--- config.mk ---
export PLATFORM = asap7
export DESIGN_NAME = serial_frame_receiver
export DESIGN_NICKNAME = d
export VERILOG_FILES = /design/src/rtl/serial_pkg.sv /design/src/rtl/serial_frame_receiver_bit_phase_counter.sv /design/src/rtl/serial_frame_receiver.sv
export SDC_FILE = /design/constraint.sdc
export NUM_CORES = 1
export LEC_CHECK = 0
export ABC_AREA = 1
export BUFFER_PORTS_ARGS = -buffer_cell BUFx4_ASAP7_75t_R
export CAP_MARGIN = 30
export CORE_AREA = 1.5 1.5 9.3 9.5
export CORNER = TC
export CTS_CLUSTER_DIAMETER = 15
export DETAILED_ROUTE_END_ITERATION = 6
export DIE_AREA = 0 0 10.8 11
export MAX_ROUTING_LAYER = M5
export PLACE_DENSITY = 0.69
export SLEW_MARGIN = 10
export SYNTH_ARGS = -nofsm -noshare
export SYNTH_HDL_FRONTEND = slang
export SYNTH_SLANG_ARGS = --single-unit
--- constraint.sdc ---
# times in ps, capacitances in fF
create_clock -name clk -period 365 [get_ports clk]
set_input_delay 36.5 -clock clk [delete_from_list [all_inputs] [get_ports clk]]
set_output_delay 36.5 -clock clk [all_outputs]
set_load 3 [all_outputs]
--- src/rtl/serial_pkg.sv ---
// Shared definitions for the bit-paced serial link (receiver and transmitter).
package serial_pkg;

  localparam int unsigned SERIAL_BIT_CLKS  = 100;
  localparam int unsigned SERIAL_DATA_BITS = 8;

  typedef enum logic [1:0] {
    IDLE,
    START,
    DATA,
    STOP
  } rx_state_t;

  // Index width for a counter over n items; never narrower than one bit.
  function automatic int unsigned idx_width(input int unsigned n);
    return (n > 1) ? $clog2(n) : 1;
  endfunction

endpackage

--- src/rtl/serial_frame_receiver_bit_phase_counter.sv ---
// Bit-period phase counter: counts 1..N while running, wraps N -> 1, clear forces 0.
module bit_phase_counter
  import serial_pkg::*;
#(
  parameter int unsigned N = SERIAL_BIT_CLKS
) (
  input  logic                    clk,
  input  logic                    reset,
  input  logic                    clear,
  input  logic                    run,
  output logic [$clog2(N+1)-1:0]  phase,
  output logic                    wrap
);

  localparam int unsigned PW = $clog2(N + 1);

  assign wrap = run && (phase == PW'(N));

  // Phase register: cleared to 0, otherwise advances and wraps back to 1.
  always_ff @(posedge clk or negedge reset) begin
    if (!reset) begin
      phase <= '0;
    end else if (clear) begin
      phase <= '0;
    end else if (run) begin
      phase <= wrap ? PW'(1) : phase + PW'(1);
    end
  end

endmodule

--- src/rtl/serial_frame_receiver.sv ---
// Serial frame receiver: start bit, DATA_BITS data bits LSB first, one stop bit.
// Emits a one-cycle rx_valid with the recovered word, or frame_error on a low stop bit.
module serial_frame_receiver
  import serial_pkg::*;
#(
  parameter int unsigned BIT_CLKS     = SERIAL_BIT_CLKS,
  parameter int unsigned DATA_BITS    = SERIAL_DATA_BITS,
  parameter int unsigned SAMPLE_POINT = BIT_CLKS / 2
) (
  input  logic                 clk,
  input  logic                 reset,
  input  logic                 rx_in,
  output logic [DATA_BITS-1:0] rx_data,
  output logic                 rx_valid,
  output logic                 frame_error,
  output logic                 busy
);

  localparam int unsigned PW = $clog2(BIT_CLKS + 1);
  localparam int unsigned IW = idx_width(DATA_BITS);

  rx_state_t            state, state_nxt;
  logic                 rx_m, rx_s, rx_d;
  logic [2:0]           line_ok;
  logic [PW-1:0]        phase;
  logic                 wrap;
  logic                 clear, run;
  logic [IW-1:0]        bit_idx;
  logic [DATA_BITS-1:0] shreg;
  logic                 start_edge, sample, last_bit, stop_sample;

  // Two-flop synchroniser plus one cycle of history for the falling-edge detector.
  always_ff @(posedge clk or negedge reset) begin
    if (!reset) begin
      rx_m <= 1'b1;
      rx_s <= 1'b1;
      rx_d <= 1'b1;
    end else begin
      rx_m <= rx_in;
      rx_s <= rx_m;
      rx_d <= rx_s;
    end
  end

  // Marks when rx_d holds a genuine line sample rather than a reset-forced 1,
  // so a line that is already low at reset release cannot fake a start edge.
  always_ff @(posedge clk or negedge reset) begin
    if (!reset) begin
      line_ok <= '0;
    end else begin
      line_ok <= {line_ok[1:0], 1'b1};
    end
  end

  assign start_edge = (state == IDLE) && line_ok[2] && !rx_s && rx_d;
  assign sample     = (phase == PW'(SAMPLE_POINT));
  assign last_bit   = (bit_idx == IW'(DATA_BITS - 1));
  assign busy       = (state != IDLE);

  bit_phase_counter #(
    .N(BIT_CLKS)
  ) u_phase (
    .clk   (clk),
    .reset (reset),
    .clear (clear),
    .run   (run),
    .phase (phase),
    .wrap  (wrap)
  );

  // State register.
  always_ff @(posedge clk or negedge reset) begin
    if (!reset) begin
      state <= IDLE;
    end else begin
      state <= state_nxt;
    end
  end

  // Next-state logic and phase-counter control.
  always_comb begin
    state_nxt   = state;
    clear       = 1'b0;
    run         = 1'b1;
    stop_sample = 1'b0;
    case (state)
      IDLE: begin
        run   = start_edge;
        clear = !start_edge;
        if (start_edge) state_nxt = START;
      end
      START: begin
        if (sample) begin
          if (rx_s) begin
            state_nxt = IDLE;
            clear     = 1'b1;
          end else begin
            state_nxt = DATA;
          end
        end
      end
      DATA: begin
        if (sample && last_bit) state_nxt = STOP;
      end
      STOP: begin
        if (sample) begin
          state_nxt   = IDLE;
          clear       = 1'b1;
          stop_sample = 1'b1;
        end
      end
      default: state_nxt = IDLE;
    endcase
  end

  // Data shift register (LSB arrives first, enters at the MSB end) and bit index.
  always_ff @(posedge clk or negedge reset) begin
    if (!reset) begin
      shreg   <= '0;
      bit_idx <= '0;
    end else if ((state == DATA) && sample) begin
      shreg   <= {rx_s, shreg[DATA_BITS-1:1]};
      bit_idx <= last_bit ? '0 : bit_idx + IW'(1);
    end
  end

  // Registered stop-bit result: publish the word or flag a framing error.
  always_ff @(posedge clk or negedge reset) begin
    if (!reset) begin
      rx_data     <= '0;
      rx_valid    <= 1'b0;
      frame_error <= 1'b0;
    end else begin
      rx_valid    <= stop_sample && rx_s;
      frame_error <= stop_sample && !rx_s;
      if (stop_sample && rx_s) rx_data <= shreg;
    end
  end

  // The phase counter only reaches its wrap point mid-frame.
  assert property (@(posedge clk) disable iff (!reset) wrap |-> busy);

endmodule

==> qor.yml, run 1 <==
clock_tree:
  cts_setup_buffers: 0
  ctsHoldBuffers: 2
  worstSkewPairLatency_ps: 51
  cts_buffer_depth: 2
  cts_root_buffer: "BUFx2"
  cts_tree: "built"
  clock-sinks: 36
  cts_htree_levels: 2
  cts_buffers: 5
  cts_resized: 0
  clk_pin_slew_ps: 31
floorplanning:
  die_w_microns: 10.8
  start_util_pct: 48.4
  ios: 14
  die_y_microns: 11
  rows: 29
  dieArea_sq_um: 119
  coreArea_sq_um: 60.9
setup_path:
  end_kind: "flip-flop"
  arrival_ps: 306
  critPathKind: "flip-flop to flip-flop"
  cp.required_ps: 399
  worstPathMaxFanout: 20
  cp-startpoint: "u_phase.phase[3]"
  r2r_start: "u_phase.phase[3]"
  endpoint: "bit_idx[0]"
  cp_slowest_stage_delay_ps: 87
  ff2ff_path_depth: 3
  slowest_stage: "DFFASRHQNx1"
  reg2reg_to: "bit_idx[0]"
  cp_cell_sequence: "NAND3x2 -> NOR3x2 -> XOR2x2"
  r2r_setup_slack_ps: 93
  cp-start-kind: "flip-flop"
timing:
  finalCriticalPeriod_ps: 272
  finalHoldViolations: 0
  fin_crit_sh_pct: 74.5
  finalSetupTns_ps: 0
  grt_setup_unrepaired: "no"
  tightest_slew_ps: 145
  whs_ps: 9.55
  setup_viol: 0
  slew_headroom_pct: 54.6
  max_clock_freq_mhz: 3680
  clock_skew_ps: 5.58
  slew_violations: 0
flow_run:
  maxCapViolations: 0
yosys:
  synth.distinct_cells: 25
  yosysWarnings: 1
  ys_async_sr_fraction_pct: 100
  synthTopCellsByCount: "INVx1 (37), DFFASRHQNx1 (36), NAND2x1 (25), OAI21x1 (22), NOR2x1 (13)"
  synthCells: 191
  synth_area_leader_cell: "DFFASRHQNx1"
  synth_ff_type: "DFFASRHQNx1"
  syn_area_sq_um: 29.5
  synthTopCellsByArea: "DFFASRHQNx1 (46%), OAI21x1 (8.7%), NAND2x1 (7.4%)"
  syn_area_per_cell_sq_um: 0.154
  yosysSeqAreaShare_pct: 46.3
  ys_ff_latch: 36
  synth_top_area_share_pct: 46.3
  synth_most_common_cell: "INVx1"
route:
  antenna_left: 0
  vias: 1615
  detail_route.wl_per_cell_microns: 1.37
  drt_first_pass_iters: 2
  drt-initial-drc-count: 18
  routed_wl_microns: 415
  post-route-drc-count: 0
  via_per_inst: 5.35
finish:
  diodes: 0
  fillers: 337
  area_growth_pct: 15.5
  nNetsFinal: 249
  drive_above_1_share_pct: 21.7
  fin_area_sq_um: 34.0
run_status:
  outcome: "completed"
place:
  placed_cell_area_sq_um: 33.5
  dp_hpwl_microns: 318
  portBuffers: 13
  place_congestion: 0.560
power:
  powerDensity_nw_per_um2: 8030
  vdd_drop_max_mv: 2.10
  leakagePower_uw: 0.0218
global_routing:
  grt.total_usage_pct: 6.25
  globalRoute.totalOverflow: 0
  grt_first_pass_wirelength_microns: 719
  grt_max_degree: 37
  first_global_vias: 1564
hold_path:
  hold_path_class: "primary input to flip-flop"
  hp-start: "rx_in"
## worst min-delay path by stage
stage                            end  slack, ps  depth (start not counted)
after floorplan                 rx_d         10                          0
after global placement    line_ok[1]         47                          1
after detailed placement        rx_s         48                          1
after CTS                       rx_m          7                          2
after global routing            rx_m          5                          2
final                           rx_m         10                          2
## stage by stage
step	util [%]	cells	power, uW	setup slack (ps)
final	55.9	302	273	93.1
after global routing	55.9	302	285	81.8
after CTS	55.9	302	275	89.9
after detailed placement	55.0	295	228	92.0
after global placement	55.0	295	227	96.0
after floorplan	-	227	216	134
## flip-flops by register name, summed over array words and instances (netlist names)
register,cells
bit_idx,3
frame_error,1
line_ok,3
rx_d,1
rx_data,8
rx_m,1
rx_s,1
rx_valid,1
shreg,8
state,2
u_phase.phase,7
## per-layer routing
metal  share of wire, %  track usage (%)  routed length (microns)  vias to the layer above
M7                    0                -                        0                        -
M1                    -                -                        -                      645
M2                   41             10.8                      170                      910
M4                  5.1             1.64                       21                       14
M3                   51             9.36                      210                       46
M6                    0                -                        0                        0
M5                  3.1             1.73                       13                        0
## cell usage in the layout, fill, tap and decap left out, drive strengths merged, types with 4 or more instances in the layout
master     synthesis  layout
TIEHI              1      37
INV               39      39
OAI21             22      22
XOR2               4       4
NOR2              22      22
DFFASRHQN         36      36
NAND2             31      31
AOI21              4       4
NAND3             13      13
BUF                5      22
## cells by family (layout without fill, tap and decap cells)
group | count (synthesis) | in the layout | share of synthesized area (%)
buf+inv | 44 | 61 | 8.32
other cells | 1 | 37 | 0.149
simple gates | 75 | 75 | 31.1
xor+xnor | 4 | 4 | 2.18
flops | 36 | 36 | 46.3
compound gates | 31 | 31 | 11.9
## cell type report
cell class | count | area (sq um) | share of cell area, %
Clock buffer | 5 | 0.365 | 1.07
Tap cell | 58 | 1.69 | 4.97
Timing Repair Buffer | 17 | 1.65 | 4.84
Inverter | 39 | 1.74 | 5.10
Multi-Input combinational cell | 110 | 13.3 | 39.1
Tie cell | 37 | 1.62 | 4.76
Sequential cell | 36 | 13.6 | 40.1
## critical path: cells and delay by family, from the launching register on
family | cells | cell delay (ps)
AND/OR/NAND/NOR | 2 | 113
flip-flops | 1 | 87
XOR/XNOR | 1 | 51
## power breakdown
| group | internal (uW) | total, uW | switching [uW] |
|---|---|---|---|
| sequential | 86.5 | 102 | 15.3 |
| clock | 14.2 | 47.7 | 33.6 |
| combinational | 40.9 | 124 | 82.7 |
| total | 142 | 273 | 132 |
No activity file was read; power rests on OpenSTA's default activity.
==> inputs of run 2 (changes only) <==
clock period = 290 ps   (was 365 ps; I/O delays follow)
==> run 2 against run 1 <==
Effect of this change: fmax rose by 6.4%; critical endpoint is now shreg[5]; clock power is 75% higher; cell count increased by 2.6%; highest routed layer unchanged; critical path type unchanged.
==> qor.yml, run 2 (synthesized netlist as in run 1, its figures left out) <==
run_status:
  outcome: "completed"
place:
  place_congestion: 0.569
  portBuffers: 13
  dp_hpwl_microns: 301
setup_path:
  r2r_setup_slack_ps: 34
  cp-start-kind: "flip-flop"
  critPathKind: "flip-flop to flip-flop"
  worstPathMaxFanout: 11
  end_kind: "flip-flop"
  cp.required_ps: 323
  r2r_start: "state[1]"
  cp-startpoint: "state[1]"
  endpoint: "shreg[5]"
  arrival_ps: 289
  ff2ff_path_depth: 6
  reg2reg_to: "shreg[5]"
finish:
  fillers: 354
  multiInputGateArea_sq_um: 13.3
  ff_latch_area_sq_um: 13.6
  area_growth_pct: 18.3
  final_cell_mix: "INVx1 (37), TIEHIx1 (37), DFFASRHQNx1 (36)"
  diodes: 0
  drive_above_1_share_pct: 24.2
  nNetsFinal: 254
  largestRegisters: "rx_data: 8 flops, shreg: 8 flops, u_phase.phase: 7 flops"
power:
  seqPwrFrac_pct: 33.4
  vdd_drop_max_mv: 2.84
  p_int_uw: 200
  leakagePower_uw: 0.0231
  switchingPower_uw: 173
  powerDensity_nw_per_um2: 10700
  power.share.clock_pct: 22.3
  switching_share_pct: 46.3
  pwr-share-comb_pct: 44.3
global_routing:
  first_global_vias: 1583
  grt_max_degree: 37
  grt.total_usage_pct: 6.02
  grt_first_pass_wirelength_microns: 706
  globalRoute.totalOverflow: 0
clock_tree:
  clock-sinks: 36
  cts_root_buffer: "BUFx2"
  ctsHoldBuffers: 3
  cts_htree_levels: 2
  cts_buffer_depth: 2
  cts_buffers: 5
  worstSkewPairLatency_ps: 52
  clk_pin_slew_ps: 34
  cts_setup_buffers: 0
  cts_tree: "built"
  cts_resized: 0
floorplanning:
  die_w_microns: 10.8
  start_util_pct: 48.4
  dieArea_sq_um: 119
  rows: 29
  coreArea_sq_um: 60.9
  ios: 14
  die_y_microns: 11
timing:
  slew_violations: 0
  fin_crit_sh_pct: 88.1
  max_clock_freq_mhz: 3910
  clock_skew_ps: 4.74
  finalSetupTns_ps: 0
  slew_headroom_pct: 72.3
  whs_ps: 1.61
  finalHoldViolations: 0
  tightest_slew_ps: 88.6
  finalCriticalPeriod_ps: 256
  grt_setup_unrepaired: "no"
  setup_viol: 0
route:
  antenna_left: 0
  routed_wl_microns: 401
  post-route-drc-count: 0
  detail_route.wl_per_cell_microns: 1.29
  via_per_inst: 5.21
  drt_first_pass_iters: 2
  vias: 1616
  drt-initial-drc-count: 19
hold_path:
  hold_path_class: "primary input to async pin"
flow_run:
  maxCapViolations: 0
==> run 2: through the flow <==
stage,power [uW],area (sq um),util [%],worst slack (ps),std cells
after floorplan,272,31.0,-,59.0,227
after global placement,293,33.9,55.7,36.7,299
after detailed placement,294,33.9,55.7,33.7,299
after CTS,376,34.8,57.2,32.9,310
after global routing,388,34.8,57.2,23.7,310
final,373,34.8,57.2,34.5,310
==> run 2: worst min-delay path by stage <==
stage	from	endpoint	slack [ps]	cells past startpoint
2_1_floorplan	reset	rx_d	2	0
3_3_place_gp	rx_in	rx_m	42	1
3_5_place_dp	rx_in	rx_m	42	1
4_1_cts	reset	frame_error	2	2
5_1_grt	reset	u_phase.phase[2]	2	2
6_report	reset	u_phase.phase[2]	2	2
==> run 2: metal layers <==
metal	global-route usage, %	up-vias	routed length [microns]	share of wire, %
M7	-	-	0	0
M6	-	0	0	0
M5	1.52	0	12	3.0
M4	1.64	14	25	6.2
M3	8.56	59	188	47
M2	11.0	885	175	44
M1	-	658	-	-
==> run 2: layout make-up <==
cell class / instances / share of cell area (%)
multi-input combinational: 110 / 38.2
inverter: 39 / 4.98
timing repair buffer: 22 / 6.11
clock inverter: 1 / 0.251
tap: 58 / 4.86
tie: 37 / 4.65
sequential: 36 / 39.2
clock buffer: 7 / 1.76
==> run 2: power groups by stage <==
| stage | combinational [uW] | clock [uW] | sequential [uW] |
|---|---|---|---|
| after floorplan | 143 | 0 | 129 |
| after global placement | 165 | 0 | 128 |
| after detailed placement | 165 | 0 | 128 |
| after CTS | 166 | 84.9 | 125 |
| after global routing | 174 | 88.4 | 126 |
| final | 166 | 83.3 | 125 |
==> run 2: worst max-delay path, stage by stage (launching register included) <==
cell and delay [ps]:
DFFASRHQNx1 81, INVx1 35, NAND2x2 21, NOR3x2 36
BUFx6f 36, NAND2x1 14, OAI21x1 9
